This run uses the IHP SG13G2 PDK with a modified .lib file. The gates' delay, capacitance and power values were changed, so the results differ from those of the original IHP SG13G2. The other PDK files (.lef, .gds, wire RC) are unchanged.

$ cat src/rtl/pipeline_stage_tracker_pkg.sv
// Shared CPU types, opcode/funct codes, pipeline-latch control record and
// helper functions for the pipeline stage tracker.
package pipeline_stage_tracker_pkg;

  typedef logic [5:0]  opcode_t;
  typedef logic [5:0]  funct_t;
  typedef logic [4:0]  regbits_t;
  typedef logic [31:0] word_t;

  localparam opcode_t OP_RTYPE = 6'h00;
  localparam opcode_t OP_J     = 6'h02;
  localparam opcode_t OP_JAL   = 6'h03;
  localparam opcode_t OP_BEQ   = 6'h04;
  localparam opcode_t OP_BNE   = 6'h05;
  localparam opcode_t OP_ADDI  = 6'h08;
  localparam opcode_t OP_ADDIU = 6'h09;
  localparam opcode_t OP_SLTI  = 6'h0A;
  localparam opcode_t OP_SLTIU = 6'h0B;
  localparam opcode_t OP_ANDI  = 6'h0C;
  localparam opcode_t OP_ORI   = 6'h0D;
  localparam opcode_t OP_XORI  = 6'h0E;
  localparam opcode_t OP_LUI   = 6'h0F;
  localparam opcode_t OP_LW    = 6'h23;
  localparam opcode_t OP_LL    = 6'h30;
  localparam opcode_t OP_SC    = 6'h38;
  localparam opcode_t OP_HALT  = 6'h3F;

  localparam funct_t   FN_JR  = 6'h08;
  localparam regbits_t REG_RA = 5'd31;

  // Control shadow carried by each pipeline latch.
  typedef struct packed {
    logic     valid;
    word_t    instr;
    opcode_t  op;
    logic     wr_en;
    regbits_t wr_addr;
    logic     zero;
  } stage_ctrl_t;

  typedef enum logic [1:0] {
    ST_RUN    = 2'd0,
    ST_DRAIN  = 2'd1,
    ST_HALTED = 2'd2
  } drain_state_t;

  // True when the opcode/funct pair writes a register.
  function automatic logic op_writes_reg(input opcode_t op, input funct_t funct);
    logic w;
    w = 1'b0;
    case (op)
      OP_RTYPE: w = (funct != FN_JR);
      OP_ADDI, OP_ADDIU, OP_ANDI, OP_ORI, OP_XORI, OP_LUI,
      OP_SLTI, OP_SLTIU, OP_LW, OP_LL, OP_SC, OP_JAL: w = 1'b1;
      default: w = 1'b0;
    endcase
    return w;
  endfunction

  // Even parity over a whole latch record.
  function automatic logic ctrl_parity(input stage_ctrl_t s);
    return ^s;
  endfunction

endpackage

$ cat src/rtl/pipeline_stage_tracker_stage_ctrl_decode.sv
// Combinational decode of write-back control from instruction fields.
module stage_ctrl_decode
  import pipeline_stage_tracker_pkg::*;
(
  input  opcode_t  op_i,
  input  funct_t   funct_i,
  input  regbits_t rt_i,
  input  regbits_t rd_i,
  output logic     reg_wr_en_o,
  output logic     reg_dst_o,
  output regbits_t wr_addr_o
);

  // Pick the destination register, then suppress writes to $zero.
  always_comb begin
    reg_dst_o   = (op_i == OP_RTYPE);
    wr_addr_o   = rt_i;
    reg_wr_en_o = 1'b0;
    if (op_i == OP_JAL) begin
      wr_addr_o = REG_RA;
    end else if (reg_dst_o) begin
      wr_addr_o = rd_i;
    end else begin
      wr_addr_o = rt_i;
    end
    reg_wr_en_o = op_writes_reg(op_i, funct_i) && (wr_addr_o != 5'd0);
  end

endmodule

$ cat src/rtl/pipeline_stage_tracker.sv
// Pipeline-latch control shadows, halt-drain FSM and performance counters;
// the datapath-facing end of the hazard unit interface.
module pipeline_stage_tracker
  import pipeline_stage_tracker_pkg::*;
#(
  parameter int CNT_W = 32
) (
  input  logic             CLK,
  input  logic             RST,
  input  logic             ihit,
  input  logic             dhit,
  input  logic [31:0]      fetch_instruction,
  input  logic             execute_alu_zero,
  input  logic             fetch_decode_flush,
  input  logic             decode_execute_flush,
  input  logic             execute_memory_flush,
  input  logic             memory_write_back_flush,
  input  logic             fetch_decode_enable,
  input  logic             decode_execute_enable,
  input  logic             execute_memory_enable,
  input  logic             memory_write_back_enable,
  output logic             hu_ihit,
  output logic             hu_dhit,
  output logic [31:0]      decode_instruction,
  output logic [4:0]       decode_rs,
  output logic [4:0]       decode_rt,
  output logic             decode_reg_wr_en,
  output logic             decode_reg_dst,
  output logic             execute_reg_wr_en,
  output logic [4:0]       execute_reg_wr_addr,
  output logic [5:0]       execute_op_code,
  output logic             memory_reg_wr_en,
  output logic [4:0]       memory_reg_wr_addr,
  output logic [5:0]       memory_op_code,
  output logic             memory_beq,
  output logic             memory_bne,
  output logic             memory_jump_en,
  output logic             memory_jump_r_en,
  output logic             memory_pc_src,
  output logic [3:0]       stage_valid,
  output logic [3:0]       stage_parity,
  output logic             halt,
  output logic [CNT_W-1:0] cycle_cnt,
  output logic [CNT_W-1:0] stall_cnt,
  output logic [CNT_W-1:0] flush_cnt
);

  localparam logic [CNT_W-1:0] CNT_MAX = {CNT_W{1'b1}};
  localparam logic [CNT_W-1:0] CNT_ONE = {{(CNT_W-1){1'b0}}, 1'b1};

  stage_ctrl_t  if_id_q, if_id_d, id_ex_q, id_ex_d;
  stage_ctrl_t  ex_mem_q, ex_mem_d, mem_wb_q, mem_wb_d;
  drain_state_t state_q, state_d;
  logic         halt_q, halt_d;
  logic [CNT_W-1:0] cycle_q, cycle_d, stall_q, stall_d, flush_q, flush_d;

  logic     dec_wr_en, dec_reg_dst;
  regbits_t dec_wr_addr;
  logic     count_en, any_flush, halt_leaving;

  stage_ctrl_decode u_if_id_decode (
    .op_i        (if_id_q.instr[31:26]),
    .funct_i     (if_id_q.instr[5:0]),
    .rt_i        (if_id_q.instr[20:16]),
    .rd_i        (if_id_q.instr[15:11]),
    .reg_wr_en_o (dec_wr_en),
    .reg_dst_o   (dec_reg_dst),
    .wr_addr_o   (dec_wr_addr)
  );

  // Latch next-state: flush beats enable, enable beats hold.
  always_comb begin
    if_id_d  = if_id_q;
    id_ex_d  = id_ex_q;
    ex_mem_d = ex_mem_q;
    mem_wb_d = mem_wb_q;

    if (fetch_decode_flush) begin
      if_id_d = '0;
    end else if (fetch_decode_enable) begin
      if_id_d       = '0;
      if_id_d.valid = ihit;
      if_id_d.instr = fetch_instruction;
      if_id_d.op    = fetch_instruction[31:26];
    end else begin
      if_id_d = if_id_q;
    end

    // A bubble in IF/ID must never carry a register write downstream.
    if (decode_execute_flush) begin
      id_ex_d = '0;
    end else if (decode_execute_enable) begin
      id_ex_d.valid   = if_id_q.valid;
      id_ex_d.instr   = if_id_q.instr;
      id_ex_d.op      = if_id_q.op;
      id_ex_d.wr_en   = dec_wr_en & if_id_q.valid;
      id_ex_d.wr_addr = dec_wr_addr;
      id_ex_d.zero    = 1'b0;
    end else begin
      id_ex_d = id_ex_q;
    end

    if (execute_memory_flush) begin
      ex_mem_d = '0;
    end else if (execute_memory_enable) begin
      ex_mem_d      = id_ex_q;
      ex_mem_d.zero = execute_alu_zero;
    end else begin
      ex_mem_d = ex_mem_q;
    end

    if (memory_write_back_flush) begin
      mem_wb_d = '0;
    end else if (memory_write_back_enable) begin
      mem_wb_d = ex_mem_q;
    end else begin
      mem_wb_d = mem_wb_q;
    end
  end

  // A valid HALT actually advancing out of EX/MEM starts the drain.
  assign halt_leaving = ex_mem_q.valid && (ex_mem_q.op == OP_HALT) &&
                        memory_write_back_enable && !memory_write_back_flush;

  // Halt-drain FSM next-state and sticky halt flag.
  always_comb begin
    state_d = state_q;
    halt_d  = halt_q;
    case (state_q)
      ST_RUN: begin
        if (halt_leaving) begin
          state_d = ST_DRAIN;
        end else begin
          state_d = ST_RUN;
        end
      end
      ST_DRAIN: begin
        state_d = ST_HALTED;
        halt_d  = 1'b1;
      end
      ST_HALTED: begin
        state_d = ST_HALTED;
        halt_d  = 1'b1;
      end
      default: begin
        state_d = ST_HALTED;
        halt_d  = 1'b1;
      end
    endcase
  end

  assign count_en  = (state_q == ST_RUN) || (state_q == ST_DRAIN);
  assign any_flush = fetch_decode_flush | decode_execute_flush |
                     execute_memory_flush | memory_write_back_flush;

  // Saturating performance counters, frozen once halted.
  always_comb begin
    cycle_d = cycle_q;
    stall_d = stall_q;
    flush_d = flush_q;
    if (count_en && (cycle_q != CNT_MAX)) begin
      cycle_d = cycle_q + CNT_ONE;
    end else begin
      cycle_d = cycle_q;
    end
    if (count_en && !fetch_decode_enable && (stall_q != CNT_MAX)) begin
      stall_d = stall_q + CNT_ONE;
    end else begin
      stall_d = stall_q;
    end
    if (count_en && any_flush && (flush_q != CNT_MAX)) begin
      flush_d = flush_q + CNT_ONE;
    end else begin
      flush_d = flush_q;
    end
  end

  // State registers with asynchronous reset.
  always_ff @(posedge CLK or posedge RST) begin
    if (RST) begin
      if_id_q  <= '0;
      id_ex_q  <= '0;
      ex_mem_q <= '0;
      mem_wb_q <= '0;
      state_q  <= ST_RUN;
      halt_q   <= 1'b0;
      cycle_q  <= '0;
      stall_q  <= '0;
      flush_q  <= '0;
    end else begin
      if_id_q  <= if_id_d;
      id_ex_q  <= id_ex_d;
      ex_mem_q <= ex_mem_d;
      mem_wb_q <= mem_wb_d;
      state_q  <= state_d;
      halt_q   <= halt_d;
      cycle_q  <= cycle_d;
      stall_q  <= stall_d;
      flush_q  <= flush_d;
    end
  end

  assign hu_ihit             = ihit;
  assign hu_dhit             = dhit;
  assign decode_instruction  = if_id_q.instr;
  assign decode_rs           = if_id_q.instr[25:21];
  assign decode_rt           = if_id_q.instr[20:16];
  assign decode_reg_wr_en    = dec_wr_en;
  assign decode_reg_dst      = dec_reg_dst;
  assign execute_reg_wr_en   = id_ex_q.wr_en;
  assign execute_reg_wr_addr = id_ex_q.wr_addr;
  assign execute_op_code     = id_ex_q.op;
  assign memory_reg_wr_en    = ex_mem_q.wr_en;
  assign memory_reg_wr_addr  = ex_mem_q.wr_addr;
  assign memory_op_code      = ex_mem_q.op;
  assign memory_beq          = (ex_mem_q.op == OP_BEQ);
  assign memory_bne          = (ex_mem_q.op == OP_BNE);
  assign memory_jump_en      = (ex_mem_q.op == OP_J) || (ex_mem_q.op == OP_JAL);
  assign memory_jump_r_en    = (ex_mem_q.op == OP_RTYPE) && (ex_mem_q.instr[5:0] == FN_JR);
  assign memory_pc_src       = ex_mem_q.valid &&
                               ((memory_beq && ex_mem_q.zero) || (memory_bne && !ex_mem_q.zero));
  assign stage_valid         = {mem_wb_q.valid, ex_mem_q.valid, id_ex_q.valid, if_id_q.valid};
  assign stage_parity        = {ctrl_parity(mem_wb_q), ctrl_parity(ex_mem_q),
                                ctrl_parity(id_ex_q), ctrl_parity(if_id_q)};
  assign halt                = halt_q;
  assign cycle_cnt           = cycle_q;
  assign stall_cnt           = stall_q;
  assign flush_cnt           = flush_q;

endmodule

$ cat config.mk
export PLATFORM = ihp-sg13g2
export DESIGN_NAME = pipeline_stage_tracker
export DESIGN_NICKNAME = d
export VERILOG_FILES = /design/src/rtl/pipeline_stage_tracker_pkg.sv /design/src/rtl/pipeline_stage_tracker_stage_ctrl_decode.sv /design/src/rtl/pipeline_stage_tracker.sv
export SDC_FILE = /design/constraint.sdc
export NUM_CORES = 1
export LEC_CHECK = 0
export BUFFER_PORTS_ARGS = -buffer_cell sg13g2_buf_2
export CAP_MARGIN = 30
export CORE_MARGIN = 17
export CORE_UTILIZATION = 45
export CTS_CLUSTER_DIAMETER = 120
export CTS_CLUSTER_SIZE = 6
export DETAILED_ROUTE_END_ITERATION = 12
export GPL_ROUTABILITY_DRIVEN = 0
export LIB_FILES = /design/modified/sg13g2_stdcell_typ_1p20V_25C.lib
export MAX_ROUTING_LAYER = Metal4
export PLACE_DENSITY_LB_ADDON = 0.2
export SYNTH_ARGS = -nofsm -noshare
export SYNTH_HDL_FRONTEND = slang
export SYNTH_SLANG_ARGS = --single-unit
$ cat constraint.sdc
create_clock -name CLK -period 19.6 [get_ports CLK]
set_input_delay 0.98 -clock CLK [delete_from_list [all_inputs] [get_ports CLK]]
set_output_delay 0.98 -clock CLK [all_outputs]
set_load 0.05 [all_outputs]
$ cat ihp-sg13g2_excerpts/config.mk
# Excerpt of ihp-sg13g2/config.mk
# A value set with ?= is a default, which the design's own settings replace.
export DONT_USE_CELLS += \
sg13g2_lgcp_1 \
sg13g2_sighold \
sg13g2_slgcp_1 \
sg13g2_dfrbp_2
export CORE_MARGIN ?= 17.5
export PLACE_DENSITY ?= 0.65
export MIN_ROUTING_LAYER    ?= Metal2
export MAX_ROUTING_LAYER    ?= Metal5
$ cat ihp-sg13g2_excerpts/tech.lef
# Excerpt of ihp-sg13g2/lef/sg13g2_tech.lef
LAYER Metal2
  TYPE ROUTING ;
  DIRECTION VERTICAL ;
  PITCH 0.48 ;
  WIDTH 0.20 ;
END Metal2
LAYER Metal3
  TYPE ROUTING ;
  DIRECTION HORIZONTAL ;
  PITCH 0.42 ;
  WIDTH 0.20 ;
END Metal3
LAYER Metal4
  TYPE ROUTING ;
  DIRECTION VERTICAL ;
  PITCH 0.48 ;
  WIDTH 0.20 ;
END Metal4
LAYER Metal5
  TYPE ROUTING ;
  DIRECTION HORIZONTAL ;
  PITCH 0.42 ;
  WIDTH 0.20 ;
END Metal5
# Excerpt of ihp-sg13g2/lef/sg13g2_stdcell.lef
SITE CoreSite
  CLASS CORE ;
  SIZE 0.48 BY 3.78 ;
END CoreSite
$ cat ihp-sg13g2_excerpts/setRC.tcl
# Excerpt of ihp-sg13g2/setRC.tcl
# Resistance in kohm and capacitance in pF, per um of wire. Final timing uses extracted values instead.
set_layer_rc -layer Metal2 -resistance 2.53519E-03 -capacitance 1.69121E-04
set_layer_rc -layer Metal3 -resistance 1.54329E-03 -capacitance 1.82832E-04
set_layer_rc -layer Metal4 -resistance 6.31424E-04 -capacitance 1.66454E-04
set_layer_rc -layer Metal5 -resistance 6.84051E-04 -capacitance 8.57431E-05
set_wire_rc -signal -resistance 2.07259E-03 -capacitance 1.73072E-04
set_wire_rc -clock -resistance 2.48603E-03 -capacitance 1.44812E-04
$ cat ihp-sg13g2_excerpts/modified/cells.lib
/* modified .lib (not the original values) */
/* An excerpt, not the whole library; the values are the modified ones that the flow read. Cells:
   for some kinds of gate, the type with the most total area after synthesis (run 1). Some cells of
   the worst setup path after synthesis (run 1) are included. Some of that path's arcs have their
   delay table, with only the index points near the path's slews and loads. Of an arc's conditions,
   only those that set its delay on the path are kept. Further tables are examples, with their first
   few index points only. Everything else is left out. */
/* /design/modified/sg13g2_stdcell_typ_1p20V_25C.lib (modified) */
library (sg13g2_stdcell_typ_1p20V_25C) {
  delay_model : table_lookup;
  capacitive_load_unit (1,pf);
  leakage_power_unit : "1pW";
  time_unit : "1ns";
  voltage_unit : "1V";
  nom_voltage : 1.2;
  power_lut_template (POWER_7x7ds1) {
    variable_1 : input_transition_time;
    variable_2 : total_output_net_capacitance;
  }
  lu_table_template (TIMING_DELAY_7x7ds1) {
    variable_1 : input_net_transition;
    variable_2 : total_output_net_capacitance;
  }
  power_lut_template (passive_POWER_7x1ds1) {
    variable_1 : input_transition_time;
  }
  cell (sg13g2_a21oi_1) {
    area : 9.072;
    cell_leakage_power : 149.965;
    pin (Y) {
      direction : "output";
      function : "!((A1*A2)+B1)";
      max_capacitance : 0.3;
      timing () {
        related_pin : "A1";
        timing_sense : negative_unate;
        timing_type : combinational;
        cell_rise (TIMING_DELAY_7x7ds1) {
          index_1 ("0.0186, 0.0966, 0.174");
          index_2 ("0.001, 0.0234, 0.039");
          values ( \
            "0.0558231, 0.212657, 0.319796", \
            "0.0864509, 0.251283, 0.358927", \
            "0.103217, 0.283758, 0.392771" \
          );
        }
      }
      internal_power () {
        related_pin : "B1";
        rise_power (POWER_7x7ds1) {
          index_1 ("0.0186, 0.0966, 0.174");
          index_2 ("0.001, 0.0234, 0.039");
          values ( \
            "0.00189611, 0.00227442, 0.00223953", \
            "0.00184585, 0.00206401, 0.00210462", \
            "0.00197606, 0.00199928, 0.00204959" \
          );
        }
      }
    }
    pin (A1) {
      direction : "input";
      capacitance : 0.00310434;
    }
    pin (A2) {
      direction : "input";
      capacitance : 0.00314097;
    }
    pin (B1) {
      direction : "input";
      capacitance : 0.00296464;
    }
  }
  cell (sg13g2_and3_1) {
    area : 12.7008;
    cell_leakage_power : 192.127;
    pin (X) {
      direction : "output";
      function : "(A*B*C)";
      max_capacitance : 0.3;
      timing () {
        related_pin : "A";
        timing_sense : positive_unate;
        timing_type : combinational;
        cell_rise (TIMING_DELAY_7x7ds1) {
          index_1 ("0.0186, 0.0966");
          index_2 ("0.001, 0.0234");
          values ( \
            "0.0818094, 0.150612", \
            "0.110747, 0.180014" \
          );
        }
      }
    }
    pin (A) {
      direction : "input";
      capacitance : 0.00339786;
    }
    pin (B) {
      direction : "input";
      capacitance : 0.00336931;
    }
    pin (C) {
      direction : "input";
      capacitance : 0.00338012;
    }
  }
  cell (sg13g2_buf_1) {
    area : 7.2576;
    cell_leakage_power : 168.785;
    pin (X) {
      direction : "output";
      function : "A";
      max_capacitance : 0.3;
      timing () {
        related_pin : "A";
        timing_sense : positive_unate;
        timing_type : combinational;
        cell_rise (TIMING_DELAY_7x7ds1) {
          index_1 ("0.0186, 0.0966");
          index_2 ("0.001, 0.0234, 0.039");
          values ( \
            "0.0497009, 0.115315, 0.158891", \
            "0.0829743, 0.149228, 0.192875" \
          );
        }
      }
    }
    pin (A) {
      direction : "input";
      capacitance : 0.00278397;
    }
  }
  cell (sg13g2_dfrbpq_1) {
    area : 48.9888;
    cell_leakage_power : 821.931;
    pin (Q) {
      direction : "output";
      function : "IQ";
      max_capacitance : 0.3;
      timing () {
        related_pin : "CLK";
        timing_sense : non_unate;
        timing_type : rising_edge;
        cell_rise (TIMING_DELAY_7x7ds1) {
          index_1 ("0.0186, 0.0966");
          index_2 ("0.0234, 0.039, 0.0648");
          values ( \
            "0.296885, 0.354928, 0.451234", \
            "0.348001, 0.4062, 0.502026" \
          );
        }
      }
    }
    pin (CLK) {
      direction : "input";
      capacitance : 0.00285277;
      internal_power () {
        rise_power (passive_POWER_7x1ds1) {
          index_1 ("0.0186, 0.0966");
          values ( \
            "0.0144713, 0.0139653" \
          );
        }
      }
    }
    pin (D) {
      direction : "input";
      capacitance : 0.00146221;
    }
    pin (RESET_B) {
      direction : "input";
      capacitance : 0.00523926;
    }
    ff (IQ,IQN) {
      clear : "RESET_B'";
      clocked_on : "CLK";
      next_state : "D";
    }
  }
  cell (sg13g2_inv_1) {
    area : 5.4432;
    cell_leakage_power : 74.3438;
    pin (Y) {
      direction : "output";
      function : "!(A)";
      max_capacitance : 0.3;
      timing () {
        related_pin : "A";
        timing_sense : negative_unate;
        timing_type : combinational;
        cell_rise (TIMING_DELAY_7x7ds1) {
          index_1 ("0.0186, 0.0966");
          index_2 ("0.001, 0.0234");
          values ( \
            "0.0361939, 0.149419", \
            "0.0701068, 0.224187" \
          );
        }
      }
    }
    pin (A) {
      direction : "input";
      capacitance : 0.00278143;
    }
  }
  cell (sg13g2_mux2_1) {
    area : 18.144;
    cell_leakage_power : 399.069;
    pin (X) {
      direction : "output";
      function : "(!S*A0)+(S*A1)";
      max_capacitance : 0.3;
      timing () {
        related_pin : "A0";
        timing_sense : positive_unate;
        timing_type : combinational;
        cell_rise (TIMING_DELAY_7x7ds1) {
          index_1 ("0.0186, 0.0966, 0.174");
          index_2 ("0.001, 0.0234");
          values ( \
            "0.0730967, 0.138437", \
            "0.105955, 0.171603", \
            "0.128315, 0.194789" \
          );
        }
      }
    }
    pin (A0) {
      direction : "input";
      capacitance : 0.00283616;
    }
    pin (A1) {
      direction : "input";
      capacitance : 0.0029423;
    }
    pin (S) {
      direction : "input";
      capacitance : 0.00515132;
    }
  }
  cell (sg13g2_nand2b_1) {
    area : 9.072;
    cell_leakage_power : 165.917;
    pin (Y) {
      direction : "output";
      function : "!(!A_N*B)";
      max_capacitance : 0.3;
      timing () {
        related_pin : "A_N";
        timing_sense : positive_unate;
        timing_type : combinational;
        cell_rise (TIMING_DELAY_7x7ds1) {
          index_1 ("0.0186, 0.0966");
          index_2 ("0.001, 0.0234");
          values ( \
            "0.0630288, 0.142251", \
            "0.103384, 0.183297" \
          );
        }
      }
    }
    pin (A_N) {
      direction : "input";
      capacitance : 0.00307179;
    }
    pin (B) {
      direction : "input";
      capacitance : 0.00414476;
    }
  }
  cell (sg13g2_nor2_1) {
    area : 7.2576;
    cell_leakage_power : 116.093;
    pin (Y) {
      direction : "output";
      function : "!(A+B)";
      max_capacitance : 0.3;
      timing () {
        related_pin : "A";
        timing_sense : negative_unate;
        timing_type : combinational;
        cell_rise (TIMING_DELAY_7x7ds1) {
          index_1 ("0.0186, 0.0966, 0.174");
          index_2 ("0.001, 0.0234");
          values ( \
            "0.0411089, 0.169459", \
            "0.0642984, 0.199959", \
            "0.0768986, 0.226572" \
          );
        }
      }
    }
    pin (A) {
      direction : "input";
      capacitance : 0.00349678;
    }
    pin (B) {
      direction : "input";
      capacitance : 0.00335692;
    }
  }
  cell (sg13g2_o21ai_1) {
    area : 9.072;
    cell_leakage_power : 207.69;
    pin (Y) {
      direction : "output";
      function : "!((A1+A2)*B1)";
      max_capacitance : 0.3;
      timing () {
        related_pin : "A1";
        timing_sense : negative_unate;
        timing_type : combinational;
        cell_rise (TIMING_DELAY_7x7ds1) {
          index_1 ("0.0186, 0.0966");
          index_2 ("0.001, 0.0234, 0.039");
          values ( \
            "0.0782046, 0.261644, 0.387251", \
            "0.111558, 0.299557, 0.425496" \
          );
        }
      }
    }
    pin (A1) {
      direction : "input";
      capacitance : 0.00407958;
    }
    pin (A2) {
      direction : "input";
      capacitance : 0.00404213;
    }
    pin (B1) {
      direction : "input";
      capacitance : 0.00388365;
    }
  }
  cell (sg13g2_or2_1) {
    area : 9.072;
    cell_leakage_power : 282.642;
    pin (X) {
      direction : "output";
      function : "(A+B)";
      max_capacitance : 0.3;
      timing () {
        related_pin : "A";
        timing_sense : positive_unate;
        timing_type : combinational;
        cell_rise (TIMING_DELAY_7x7ds1) {
          index_1 ("0.0186, 0.0966, 0.174");
          index_2 ("0.001, 0.0234");
          values ( \
            "0.055803, 0.121118", \
            "0.0925951, 0.158428", \
            "0.116322, 0.183015" \
          );
        }
      }
    }
    pin (A) {
      direction : "input";
      capacitance : 0.00271563;
    }
    pin (B) {
      direction : "input";
      capacitance : 0.00252683;
    }
  }
  cell (sg13g2_xnor2_1) {
    area : 14.5152;
    cell_leakage_power : 249.302;
    pin (Y) {
      direction : "output";
      function : "!(A^B)";
      max_capacitance : 0.3;
      timing () {
        related_pin : "A";
        timing_sense : positive_unate;
        timing_type : combinational;
        when : "B";
        cell_rise (TIMING_DELAY_7x7ds1) {
          index_1 ("0.0966, 0.174, 0.3294, 0.6408");
          index_2 ("0.001, 0.0234");
          values ( \
            "0.167295, 0.278326", \
            "0.201419, 0.314238", \
            "0.25074, 0.367123", \
            "0.318889, 0.446645" \
          );
        }
      }
      timing () {
        related_pin : "B";
        timing_sense : positive_unate;
        timing_type : combinational;
        when : "A";
        cell_rise (TIMING_DELAY_7x7ds1) {
          index_1 ("0.0966, 0.174");
          index_2 ("0.001, 0.0234, 0.039, 0.0648");
          values ( \
            "0.161533, 0.271546, 0.341107, 0.455675", \
            "0.195903, 0.307355, 0.37725, 0.491876" \
          );
        }
      }
      timing () {
        related_pin : "B";
        timing_sense : non_unate;
        timing_type : combinational;
        cell_rise (TIMING_DELAY_7x7ds1) {
          index_1 ("0.0966, 0.174");
          index_2 ("0.001, 0.0234, 0.039, 0.0648, 0.108");
          values ( \
            "0.121457, 0.348119, 0.493523, 0.732998, 1.13394", \
            "0.150031, 0.4033, 0.550264, 0.789763, 1.19041" \
          );
        }
      }
      internal_power () {
        related_pin : "B";
        rise_power (POWER_7x7ds1) {
          index_1 ("0.0186, 0.0966");
          index_2 ("0.001, 0.0234");
          values ( \
            "0.011057, 0.011011", \
            "0.0105883, 0.0108074" \
          );
        }
      }
    }
    pin (A) {
      direction : "input";
      capacitance : 0.00579044;
    }
    pin (B) {
      direction : "input";
      capacitance : 0.00524096;
    }
  }
}
The following results are with the modified .lib, not the original.
After elaboration in Yosys (flattened, before gate mapping):

Index checks and enable logic that the tools add are counted.

* flip-flop bits (word level): 283
* input bits: 45
* output and inout bits: 180
* logic and storage cells: 104

* $add $sub $neg: 3
* eq/ne operators: 23
* mux-type cells: 13
* bitwise logic cells: 4
* reductions and logical operators: 32

Operator list (count)
* 46-bit two-way mux: 8
* 46-bit parity: 4
* 32-bit by 1-bit adder with 32-bit output (second input constant): 3
* 32-bit inequality test (second input constant): 3
* 6-bit by 4-bit equality test with 1-bit output (second input constant): 9
* 6-bit equality test (second input constant): 4
* 6-bit by 2-bit equality test with 1-bit output (second input constant): 3
* 1-bit logical AND: 13
* 6-bit by 3-bit equality test with 1-bit output (second input constant): 2
* 6-bit zero test: 2
* 12-bit OR reduction: 1
* 5-bit two-way mux: 2
* 2-bit nonzero test: 4
* 6-bit by 4-bit inequality test with 1-bit output (second input constant): 1
* 5-bit nonzero test: 1
* 1-bit zero test: 3
* 1-bit logical OR: 3
* 1-bit OR: 3
* 2-bit by 1-bit equality test with 1-bit output (second input constant): 1
* 2-bit zero test: 1
* 2-bit two-way mux: 1
* 1-bit case mux with 2 select lines: 1
* 1-bit AND: 1
* 1-bit two-way mux: 1

Depth between registers and ports, before layout:

Gate-level depths: netlist (run 1).

* depth in word-level cells: 8
* mapped depth: 9
* gate-level depth less buffers: 6

Cells and area by module:

Synthesis (run 1) repeated with hierarchy kept, for this count alone.

* cell total of the unflattened synthesis: 1262
* area total of the unflattened synthesis: 22046.7 um^2

By module, submodules not included
* pipeline_stage_tracker: times used 1, cells an instance 1229, area an instance 21651.2 um^2, seq. area each 12002.3 um^2
* stage_ctrl_decode: times used 1, cells an instance 33, area an instance 395.5 um^2, seq. area each 0.0 um^2

Worst setup path before layout (run 1):

No wires, ideal clock.

* path kind: reg2out
* from: register id_ex_q (netlist bit execute_reg_wr_en)
* to: output stage_parity[1]
* arrival time: 2.222 ns
* data required time: 18.620 ns
* slack: 16.398 ns
* stages on the path, launching flop included: 7
* path buffers: 0
* path through: dfrbpq_1 xnor2_1 xnor2_1 xnor2_1 xnor2_1 xnor2_1 xnor2_1

* cells in the longest elaborated chain, start to end: 1

RTL lines
* from (decl): RTL line pipeline_stage_tracker.sv:51 `stage_ctrl_t if_id_q, if_id_d, id_ex_q, id_ex_d;`
* from (signal assigned): RTL line pipeline_stage_tracker.sv:192 `id_ex_q <= id_ex_d;`
* 46-bit parity: RTL line pipeline_stage_tracker_pkg.sv:62 `return ^s;`
* to (decl): RTL line pipeline_stage_tracker.sv:41 `output logic [3:0] stage_parity,`

Every way passes these cells.

Worst setup path after layout (run 1):

* from: register ex_mem_q (netlist bit memory_reg_wr_addr[2])
* to: output stage_parity[2]

* cells in the longest elaborated chain, start to end: 1

RTL lines
* from (decl): RTL line pipeline_stage_tracker.sv:52 `stage_ctrl_t ex_mem_q, ex_mem_d, mem_wb_q, mem_wb_d;`
* from (signal assigned): RTL line pipeline_stage_tracker.sv:193 `ex_mem_q <= ex_mem_d;`
* 46-bit parity: RTL line pipeline_stage_tracker_pkg.sv:62

Every way passes these cells.

Use of the excerpt's cells after synthesis (run 1):

Cells by type
* dfrbpq_1: count 245, area of all instances 12002.3 um^2
* xnor2_1: count 164, area of all instances 2380.5 um^2
* a21oi_1: count 152, area of all instances 1378.9 um^2
* nand2b_1: count 146, area of all instances 1324.5 um^2
* buf_1: count 95, area of all instances 689.5 um^2
* nor2_1: count 38, area of all instances 275.8 um^2
* mux2_1: count 13, area of all instances 235.9 um^2
* and3_1: count 16, area of all instances 203.2 um^2
* inv_1: count 21, area of all instances 114.3 um^2
* or2_1: count 5, area of all instances 45.4 um^2
* o21ai_1: count 2, area of all instances 18.1 um^2
* types not in the excerpt (23): count 378, area of all instances 3565.1 um^2
* total: count 1275, area of all instances 22233.5 um^2

Cell delays on the worst setup path before layout (run 1):

No wires, ideal clock.

* path kind: reg2out
* launch clock arrival: 0.0000 ns

Arc by arc
* dfrbpq_1: arc CLK to Q, edge in and out rise to rise, input transition 0.0000 ns, output load 0.0641 pF, cell delay 0.4367 ns
* xnor2_1: arc A to Y, edge in and out rise to rise, input transition 0.3570 ns, output load 0.0058 pF, cell delay 0.2821 ns
* xnor2_1: arc A to Y, edge in and out rise to rise, input transition 0.1859 ns, output load 0.0058 pF, cell delay 0.2295 ns
* xnor2_1: arc A to Y, edge in and out rise to rise, input transition 0.1535 ns, output load 0.0058 pF, cell delay 0.2166 ns
* xnor2_1: arc A to Y, edge in and out rise to rise, input transition 0.1568 ns, output load 0.0053 pF, cell delay 0.2152 ns
* xnor2_1: arc B to Y, edge in and out rise to rise, input transition 0.1501 ns, output load 0.0053 pF, cell delay 0.2064 ns
* xnor2_1: arc B to Y, edge in and out rise to rise, input transition 0.1511 ns, output load 0.0500 pF, cell delay 0.6356 ns

* arrival time: 2.2221 ns
* data required time: 18.6200 ns
* slack: 16.3979 ns

The following results are with the modified .lib, not the original.
==> flow_metrics.env, run 1 <==
export IMPL_status="finished, final reports clean"
export IMPL_diodes=0
export IMPL_hold_buffers=0
export IMPL_drc=0
export IMPL_p_comb_share_pct=9.6
export IMPL_p_leak_nw=2880
export IMPL_clock_sinks=245
export IMPL_final_seq_area_um2=12000
export IMPL_finalCriticalPeriod_ns=3.39
export IMPL_grt_start_max_net_pins=9
export IMPL_finalMaxSlewViolations=0
export IMPL_via_count=9137
export IMPL_clock_root_buffer="buf_8"
export IMPL_syn_avg_cell_area_um2=17.4
export IMPL_crit_arrival_ns=2.41
export IMPL_wl_per_cell_um=26.9
export IMPL_dp_slack_ns=16.49
export IMPL_core_um2=48600
export IMPL_seq_power_share_pct=59.7
export IMPL_grt_total_usage_pct=11.5
export IMPL_ys_warnings_count=1
export IMPL_ys_types=34
export IMPL_antenna_found_initial=0
export IMPL_p_int_mw=1.28
export IMPL_multiInputGateArea_um2=9320
export IMPL_tns_ns=0
export IMPL_worstSkewPairLatency_ns=0.34
export IMPL_nFillCells=2638
export IMPL_pwr_share_clk_pct=30.6
export IMPL_routed_wl_um=42000
export IMPL_cts_tree="done"
export IMPL_final_setup_skew_ns=0.00864
export IMPL_drt_initial_drc_count=372
export IMPL_gr_total_overflow=0
export IMPL_whs_endpoint="halt"
export IMPL_place_hpwl_um=32900
export IMPL_final_layout_size_suffix_gt1_share_pct=18.8
export IMPL_synth_fp_nets=1320
export IMPL_rr_worst_depth=7
export IMPL_fin_ws_ns=16.21
export IMPL_reg2reg_from="flush_cnt[16]"
export IMPL_mappedNetlistArea_um2=22200
export IMPL_cts_buffer_depth=3
export IMPL_period_share_pct=17.3
export IMPL_cts_made_buffers=50
export IMPL_critPathMaxFanout=4
export IMPL_taps=0
export IMPL_ys_ff_latch=245
export IMPL_cts_repair_resized=0
export IMPL_hold_class="reg -> reg"
export IMPL_ant_nets=0
export IMPL_r2r_setup_slack_ns=17.57
export IMPL_fmax_mhz=295
export IMPL_htreeDepth=3
export IMPL_worstReg2RegEnd="flush_cnt[10]"
export IMPL_hold_violations=0
export IMPL_grt_pass1_wl_um=65700
export IMPL_num_rows=58
export IMPL_cp_required_ns=18.62
export IMPL_cp_start_kind="register"
export IMPL_post_cts_setup_buffers=0
export IMPL_synth_cells=1275
export IMPL_first_global_vias=9936
export IMPL_crit_type="reg -> out"
export IMPL_worstMarginPinSlew_ns=0.458
export IMPL_vias_per_cell=5.85
export IMPL_min_from="halt"
export IMPL_fin_nets=1601
export IMPL_netSwitchingPower_mw=0.304
export IMPL_area_delta_synth_final_pct=19.9
export IMPL_p_per_area_nw_per_um2=59.6
export IMPL_p_sw_share_pct=19.1
export IMPL_drv_fanout=0
export IMPL_synth_top_flop_cell="dfrbpq_1"
export IMPL_hold_depth=1
export IMPL_die_area_um2=65700
export IMPL_end_kind="output port"
export IMPL_power_ir_vdd_worst_uv=1450
export IMPL_firstDrtPassIters=4
export IMPL_ys_seq_area_share_pct=54.0
export IMPL_top_level_ports=225
export IMPL_cts_clk_slew_worst_paths_ns=0.02
export IMPL_rsz0062_at_grt="false"
export IMPL_setup_viol=0
export IMPL_die_h_um=256
export IMPL_start_util_pct=45.7
export IMPL_drv_cap=0
export IMPL_fp_dieW_um=256
export IMPL_port_buffers=222
export IMPL_slew_headroom_pct=81.7
[worst max path at each step]
stage	slack, ns	start	cells after the start	endpoint
finish	16.21	memory_reg_wr_addr[2]	7	stage_parity[2]
CTS	16.10	memory_reg_wr_addr[2]	7	stage_parity[2]
global placement	16.49	stage_valid[2]	7	stage_parity[2]
detailed placement	16.49	memory_reg_wr_addr[2]	7	stage_parity[2]
global route	15.99	memory_reg_wr_addr[2]	7	stage_parity[2]
floorplan	10.46	RST	1	cycle_cnt[0]
[registers in the layout, indices dropped and copies added, names as in the netlist]
register / cells
memory_reg_wr_en: 1
stage_valid: 4
ex_mem_q: 33
mem_wb_q: 33
halt: 1
decode_instruction: 32
memory_reg_wr_addr: 5
state_q: 2
execute_reg_wr_en: 1
flush_cnt: 32
execute_reg_wr_addr: 5
cycle_cnt: 32
id_ex_q: 32
stall_cnt: 32
[metrics by stage]
stage / power (mW) / instances / cell area [µm²] / hold slack [ns] / util (%)
6_report: 1.59 / 1562 / 26700 / 0.391 / 54.8
5_1_grt: 1.63 / 1562 / 26700 / 0.416 / 54.8
4_1_cts: 1.60 / 1562 / 26700 / 0.394 / 54.8
3_5_place_dp: 1.11 / 1504 / 24300 / 0.384 / 49.9
3_3_place_gp: 1.11 / 1504 / 24300 / 0.378 / 49.9
2_1_floorplan: 1.09 / 1275 / 22200 / 0.374 / -
[layout make-up]
| class | instances | share of cell area [%] |
|---|---|---|
| sequential | 245 | 45.0 |
| inverter | 22 | 0.456 |
| timing repair buffer | 333 | 10.6 |
| clock buffer | 58 | 9.00 |
| multi-input combinational | 904 | 34.9 |
[critical path, stage by stage, from the launching register on]
cell	delay, ns
dfrbpq_1	0.31
xor2_1	0.27
xnor2_1	0.26
xnor2_1	0.30
xnor2_1	0.25
xnor2_1	0.22
xnor2_1	0.25
buf_2	0.21
[placed cells by master, fill, tap and decap left out, drive strengths merged, types with 3 or more instances in the layout]
cell type and n:
xnor2 164, a21oi 154, a22oi 4, xor2 32, nor2b 14, and4 15
or2 6, buf 391, dfrbpq 245, a21o 3, nand4 27, inv 22
nor4 14, nand3 35, nand2b 146, and3 16, nor3 19, nor2 40
and2 19, nand2 176, mux2 13
[kinds of logic after synthesis]
kind of cell    count (synthesis)  synth area share, %
flops                         245                 54.0
mux                            13                 1.06
xor+xnor                      196                 12.8
buf+inv                       126                 4.11
simple gates                  532                 21.3
compound gates                163                 6.78
[power groups by stage]
stage                     sequential (mW)  clock [mW]  combinational [mW]
after global placement              0.955           0               0.154
final                               0.949       0.487               0.153
after global routing                0.952       0.509               0.164
after CTS                           0.950       0.491               0.155
after floorplan                      1.00           0              0.0845
after detailed placement            0.956           0               0.154
[metal layers]
layer | wire length [µm] | GRT usage (%) | up-vias | part of all wire, %
Metal5 | 0 | - | - | 0
Metal4 | 294 | 0 | 0 | 0.70
Metal3 | 18700 | 13.5 | 60 | 45
Metal2 | 23000 | 20.5 | 4127 | 55
Metal1 | - | - | 4950 | -
[Yosys cell counts, types with 5 or more instances]
| master | n | area share (%) |
|---|---|---|
| a21oi_1 | 152 | 6.2 |
| and2_1 | 19 | 0.78 |
| and3_1 | 16 | 0.91 |
| and4_1 | 12 | 0.78 |
| buf_1 | 95 | 3.1 |
| buf_2 | 5 | 0.20 |
| dfrbpq_1 | 245 | 54 |
| inv_1 | 21 | 0.51 |
| mux2_1 | 13 | 1.1 |
| nand2_1 | 176 | 5.7 |
| nand2b_1 | 146 | 6.0 |
| nand3_1 | 35 | 1.4 |
| nand4_1 | 27 | 1.3 |
| nor2_1 | 38 | 1.2 |
| nor2b_1 | 14 | 0.57 |
| nor3_1 | 16 | 0.65 |
| nor4_1 | 12 | 0.59 |
| or2_1 | 5 | 0.20 |
| xnor2_1 | 164 | 11 |
| xor2_1 | 32 | 2.1 |
No activity file was read; power rests on OpenSTA's default activity.
==> run 2: changes to the inputs <==
- clock period: 19.6 -> 3.45 ns (I/O delays scaled with it)
The following results are with the modified .lib, not the original.
==> run 2 against run 1 <==
Effect of this change:
- sequential cell count unchanged
- first-iteration DRC count increased by 11%
- sequential power increased to 5.7 times the previous value
- non-clock buffer count is the same
- clock skew rose by 0.0025 ns
- core utilization hardly changed
- register-to-register slack lost 16 ns
- clock power rose to 5.6 times the previous value
- final cell count is the same
- critical path type unchanged
==> flow_metrics.env, run 2 (synthesis results as in run 1) <==
export IMPL_tns_ns=0
export IMPL_critPathMaxFanout=4
export IMPL_place_hpwl_um=33100
export IMPL_status="finished, final reports clean"
export IMPL_dp_slack_ns=1.21
export IMPL_hold_slack_ns=0.0457
export IMPL_hold_buffers=0
export IMPL_wl_per_cell_um=27.1
export IMPL_p_leak_nw=2870
export IMPL_wl_metal2_um=23100
export IMPL_postPlaceCellArea_um2=24300
export IMPL_nFillCells=2649
export IMPL_setup_viol=0
export IMPL_stdcell_area_um2=26700
export IMPL_top_level_ports=225
export IMPL_post_cts_setup_buffers=0
export IMPL_layout_commonest_cell="dfrbpq_1"
export IMPL_cts_buffer_depth=3
export IMPL_gr_total_overflow=0
export IMPL_cts_made_buffers=50
export IMPL_hold_violations=0
export IMPL_drc=0
export IMPL_crit_path_start="stage_valid[1]"
export IMPL_worstSkewPairLatency_ns=0.34
export IMPL_fmax_mhz=393
export IMPL_via_count=9228
export IMPL_ant_nets=0
export IMPL_start_util_pct=45.7
export IMPL_clock_root_buffer="buf_8"
export IMPL_crit_arrival_ns=2.37
export IMPL_finalCriticalPeriod_ns=2.54
export IMPL_finalMaxSlewViolations=0
export IMPL_cp_required_ns=3.28
export IMPL_antenna_found_initial=0
export IMPL_fp_dieW_um=256
export IMPL_fin_ws_ns=0.905
export IMPL_top_regs="ex_mem_q: 33 flops, mem_wb_q: 33 flops"
export IMPL_grt_total_usage_pct=11.7
export IMPL_core_um2=48600
export IMPL_min_from="fetch_instruction[9]"
export IMPL_firstDrtPassIters=4
export IMPL_first_global_vias=9948
export IMPL_worstReg2RegEnd="flush_cnt[22]"
export IMPL_wl_metal4_um=351
export IMPL_grt_start_max_net_pins=9
export IMPL_port_buffers=222
export IMPL_die_h_um=256
export IMPL_drv_cap=0
export IMPL_whs_endpoint="decode_instruction[9]"
export IMPL_cts_clk_slew_worst_paths_ns=0.02
export IMPL_cts_repair_resized=0
export IMPL_die_area_um2=65700
export IMPL_clock_sinks=245
export IMPL_end_kind="output port"
export IMPL_layout_common_cells="dfrbpq_1 (245), buf_2 (223), nand2_1 (176)"
export IMPL_taps=0
export IMPL_vias_per_cell=5.91
export IMPL_power_ir_vdd_worst_uv=14100
export IMPL_hold_class="in -> reg"
export IMPL_r2r_setup_slack_ns=1.39
export IMPL_wl_metal3_um=18900
export IMPL_cts_tree="done"
export IMPL_rr_worst_depth=7
export IMPL_slew_headroom_pct=82.3
export IMPL_reg2reg_from="flush_cnt[0]"
export IMPL_final_setup_skew_ns=0.0112
export IMPL_rsz0062_at_grt="false"
export IMPL_cp_start_kind="register"
export IMPL_routed_wl_um=42400
export IMPL_grt_pass1_wl_um=66000
export IMPL_fin_nets=1601
export IMPL_worstMarginPinSlew_ns=0.443
export IMPL_num_rows=58
export IMPL_p_per_area_nw_per_um2=338
export IMPL_final_layout_size_suffix_gt1_share_pct=18.9
export IMPL_drt_initial_drc_count=414
export IMPL_diodes=0
export IMPL_crit_type="reg -> out"
export IMPL_area_delta_synth_final_pct=19.9
export IMPL_period_share_pct=73.8
export IMPL_drv_fanout=0
export IMPL_hold_depth=3
export IMPL_htreeDepth=3
[run 2: cell count changes in the layout (fill, tap and decap cells not counted)]
cell	previous run	this run
inv_1	21	20
inv_4	0	1
[run 2: worst max-delay path, stage by stage (launching register included)]
cell      delay (ns)
dfrbpq_1        0.30
xnor2_1         0.33
xnor2_1         0.27
xnor2_1         0.23
xnor2_1         0.24
xnor2_1         0.23
xnor2_1         0.24
buf_2           0.21
[run 2: where the power goes]
group          internal [mW]  switching, mW
combinational          0.304          0.565
sequential              5.27          0.124
clock                   1.72           1.03
[run 2: stage by stage]
step	util (%)	instances	power [mW]
after CTS	54.8	1562	9.06
after global placement	49.9	1504	6.30
after detailed placement	49.9	1504	6.31
after global routing	54.8	1562	9.24
after floorplan	-	1275	6.08
final	54.8	1562	9.01
[run 2: worst max path at each step]
stage | to | slack, ns | cells after the start
3_3_place_gp | stage_parity[2] | 1.16 | 7
5_1_grt | stage_parity[1] | 0.70 | 7
4_1_cts | stage_parity[2] | 0.82 | 7
2_1_floorplan | cycle_cnt[0] | 0.97 | 1
3_5_place_dp | stage_parity[2] | 1.21 | 7
6_report | stage_parity[1] | 0.91 | 7
[run 2: layout make-up]
type	count	area, µm²	area share (%)
clock buffer	58	2400	9.00
inverter	22	127	0.476
multi-input combinational	904	9320	34.9
sequential	245	12000	45.0
timing repair buffer	333	2820	10.6
[run 2: metal layers]
metal	vias to the layer above	share of wire (%)	global-route usage, %
Metal5	-	0	-
Metal4	0	0.83	0
Metal3	63	45	13.7
Metal2	4219	55	20.8
Metal1	4946	-	-
==> run 3: changes to the inputs <==
- ABC_AREA: not set -> 1
- clock period: 3.45 -> 2.3 ns (I/O delays scaled with it)
The following results are with the modified .lib, not the original.
==> run 3 against run 2 <==
Effect of this change:
- the flow now finishes with violations (negative setup slack)
- clock power grew 57%
- register-to-register slack lost 2.0 ns
- sequential power grew 61%
- worst hold slack lost 0.0088 ns
- largest power group unchanged
- via count grew 23%
- first-iteration DRC count grew 23%
- final area grew 21%
- critical path depth grew 15
- synthesized cell count grew 21%
==> flow_metrics.env, run 3 <==
export IMPL_status="finished, violations left"
export IMPL_violations="negative setup slack"
export IMPL_layout_commonest_cell="buf_1"
export IMPL_vias_per_cell=5.22
export IMPL_dp_cells=1906
export IMPL_clock_sinks=247
export IMPL_grt_pass1_wl_um=77500
export IMPL_area_delta_synth_final_pct=36.8
export IMPL_antenna_found_initial=0
export IMPL_yosysTopAreaCellShare_pct=51.3
export IMPL_top_regs="mem_wb_q: 35 flops, ex_mem_q: 33 flops"
export IMPL_pwr_share_clk_pct=26.8
export IMPL_instances_no_fill=2166
export IMPL_largest_reg_flops=35
export IMPL_final_seq_area_um2=12200
export IMPL_syn_avg_cell_area_um2=15.2
export IMPL_multiInputGateArea_um2=10100
export IMPL_die_area_um2=69100
export IMPL_diodes=0
export IMPL_worstSkewPairLatency_ns=0.35
export IMPL_synth_common_cells="dfrbpq_1 (247), inv_1 (237), nor2_1 (199), nand2_1 (198), xnor2_1 (171)"
export IMPL_clock_root_buffer="buf_8"
export IMPL_wl_per_cell_um=23.1
export IMPL_layout_common_cells="buf_1 (331), buf_2 (249), inv_1 (210)"
export IMPL_finalCriticalPeriod_ns=2.93
export IMPL_routed_wl_um=50000
export IMPL_p_sw_share_pct=24.5
export IMPL_core_um2=51800
export IMPL_port_buffers=222
export IMPL_synth_cells=1549
export IMPL_nFillCells=2597
export IMPL_fp_dieW_um=263
export IMPL_netSwitchingPower_mw=3.94
export IMPL_critPathMaxFanout=6
export IMPL_p_leak_nw=2690
export IMPL_mappedNetlistArea_um2=23600
export IMPL_num_rows=60
export IMPL_p_int_mw=12.1
export IMPL_die_h_um=263
export IMPL_cts_clk_slew_worst_paths_ns=0.03
export IMPL_ys_types=33
export IMPL_grt_start_max_net_pins=9
export IMPL_ys_ff_latch=247
export IMPL_grt_total_usage_pct=12.8
export IMPL_via_count=11300
export IMPL_taps=0
export IMPL_top_level_ports=225
export IMPL_rsz0062_at_grt="true"
export IMPL_cts_tree="done"
export IMPL_ant_nets=0
export IMPL_place_hpwl_um=36400
export IMPL_htreeDepth=3
export IMPL_cts_buffer_depth=3
export IMPL_crit_arrival_ns=3.11
export IMPL_fin_nets=2183
export IMPL_final_setup_skew_ns=0.0114
export IMPL_firstDrtPassIters=4
export IMPL_crit_type="reg -> reg"
export IMPL_seq_power_share_pct=54.0
export IMPL_end_kind="register"
export IMPL_gr_total_overflow=0
export IMPL_slew_headroom_pct=84.7
export IMPL_first_global_vias=12000
export IMPL_dp_slack_ns=-0.539
export IMPL_worstMarginPinSlew_ns=0.384
export IMPL_synth_fp_nets=1594
export IMPL_ys_seq_area_share_pct=51.3
export IMPL_ys_top_cells_by_area="dfrbpq_1 (51%), xnor2_1 (11%), nor2_1 (6.1%)"
export IMPL_cp_start_kind="register"
export IMPL_fin_ws_ns=-0.629
export IMPL_fmax_mhz=341
export IMPL_period_share_pct=127
export IMPL_cp_required_ns=2.48
export IMPL_regMostFlops="mem_wb_q"
export IMPL_synth_top_flop_cell="dfrbpq_1"
export IMPL_finalMaxSlewViolations=0
export IMPL_start_util_pct=45.5
export IMPL_hold_class="in -> reg"
export IMPL_ys_warnings_count=1
export IMPL_p_per_area_nw_per_um2=497
export IMPL_hold_slack_ns=0.0369
export IMPL_final_layout_size_suffix_gt1_share_pct=28.9
export IMPL_synth_largest_area_cell="dfrbpq_1"
export IMPL_drv_fanout=0
export IMPL_setup_viol=98
export IMPL_drc=0
export IMPL_hold_violations=0
export IMPL_yosysMostFrequentCell="dfrbpq_1"
export IMPL_power_ir_vdd_worst_uv=31200
export IMPL_drt_initial_drc_count=508
export IMPL_cts_made_buffers=51
export IMPL_p_comb_share_pct=19.1
export IMPL_drv_cap=0
run 3: cell type report:
cell class / count / area share, %
Clock inverter: 2 / 0.0506
Sequential cell: 247 / 37.8
Inverter: 241 / 4.37
Clock buffer: 79 / 7.90
Multi-Input combinational cell: 969 / 31.3
Timing Repair Buffer: 628 / 18.7
run 3: final timing paths:
kind | cells after the start | end | start | slack (ns)
setup / recovery | 22 | stall_cnt[11] | stall_cnt[0] | -0.63
hold / removal | 3 | stage_valid[0] | ihit | 0.04
setup reg to reg | 22 | stall_cnt[11] | stall_cnt[0] | -0.63
hold reg to reg | 1 | halt | halt | 0.40
max in group asynchronous | 5 | id_ex_q[13] | RST | 1.40
min in group asynchronous | 2 | stall_cnt[28] | RST | 0.08
run 3: per-layer routing:
metal   up-vias  track usage [%]  wire [µm]  part of all wire, %
Metal5        -                -          0                    0
Metal2     4960             23.0      27300                   55
Metal4        0            0.237       1110                  2.2
Metal1     6191                -          -                    -
Metal3      158             14.7      21600                   43
run 3: logic make-up after synthesis:
family / Yosys count / synth area share (%)
AOI/OAI and AO/OA: 192 / 7.45
xor gates and xnor gates: 192 / 11.8
buffers and inverters: 333 / 9.08
DFF: 247 / 51.3
and+or+nand+nor: 585 / 20.3
run 3: power groups by stage:
stage	sequential, mW	clock (mW)	combinational, mW
after floorplan	9.35	0	1.36
after global placement	8.71	0	2.77
after detailed placement	8.71	0	2.81
after CTS	8.66	4.35	3.02
after global routing	8.71	4.53	3.30
final	8.66	4.31	3.07
run 3: what timing repair did:
action	in CTS	in global routing
setup buffers	152	27
hold buffers	32	0
gates resized for setup	126	97
setup endpoints to repair	100	101
hold endpoints to repair	32	0
pin swaps	58	68
run 3: metrics by stage:
stage / util (%) / instance area [µm²] / power, mW / TNS [ns]
after global placement: 52.2 / 27000 / 11.5 / -33.59
after floorplan: - / 24100 / 10.7 / -69.36
final: 62.2 / 32300 / 16.0 / -43.45
after CTS: 61.6 / 31900 / 16.0 / -34.39
after detailed placement: 52.2 / 27000 / 11.5 / -38.36
after global routing: 62.2 / 32300 / 16.5 / -67.26
run 3: worst max-delay path: stages (launching register included):
cell      delay (ns)
dfrbpq_2        0.26
nand2_2         0.10
nor2_2          0.10
nand2_2         0.10
nor2_2          0.08
nand3_1         0.17
nor2_2          0.13
nand2_2         0.09
nor2_2          0.07
nand3_1         0.15
nor3_2          0.15
nand2_2         0.11
nor2_2          0.08
nand2_2         0.08
nor4_2          0.11
nand3_1         0.18
nor4_2          0.22
nor2_2          0.14
buf_8           0.13
buf_2           0.09
buf_8           0.08
a21oi_2         0.09
inv_2           0.07
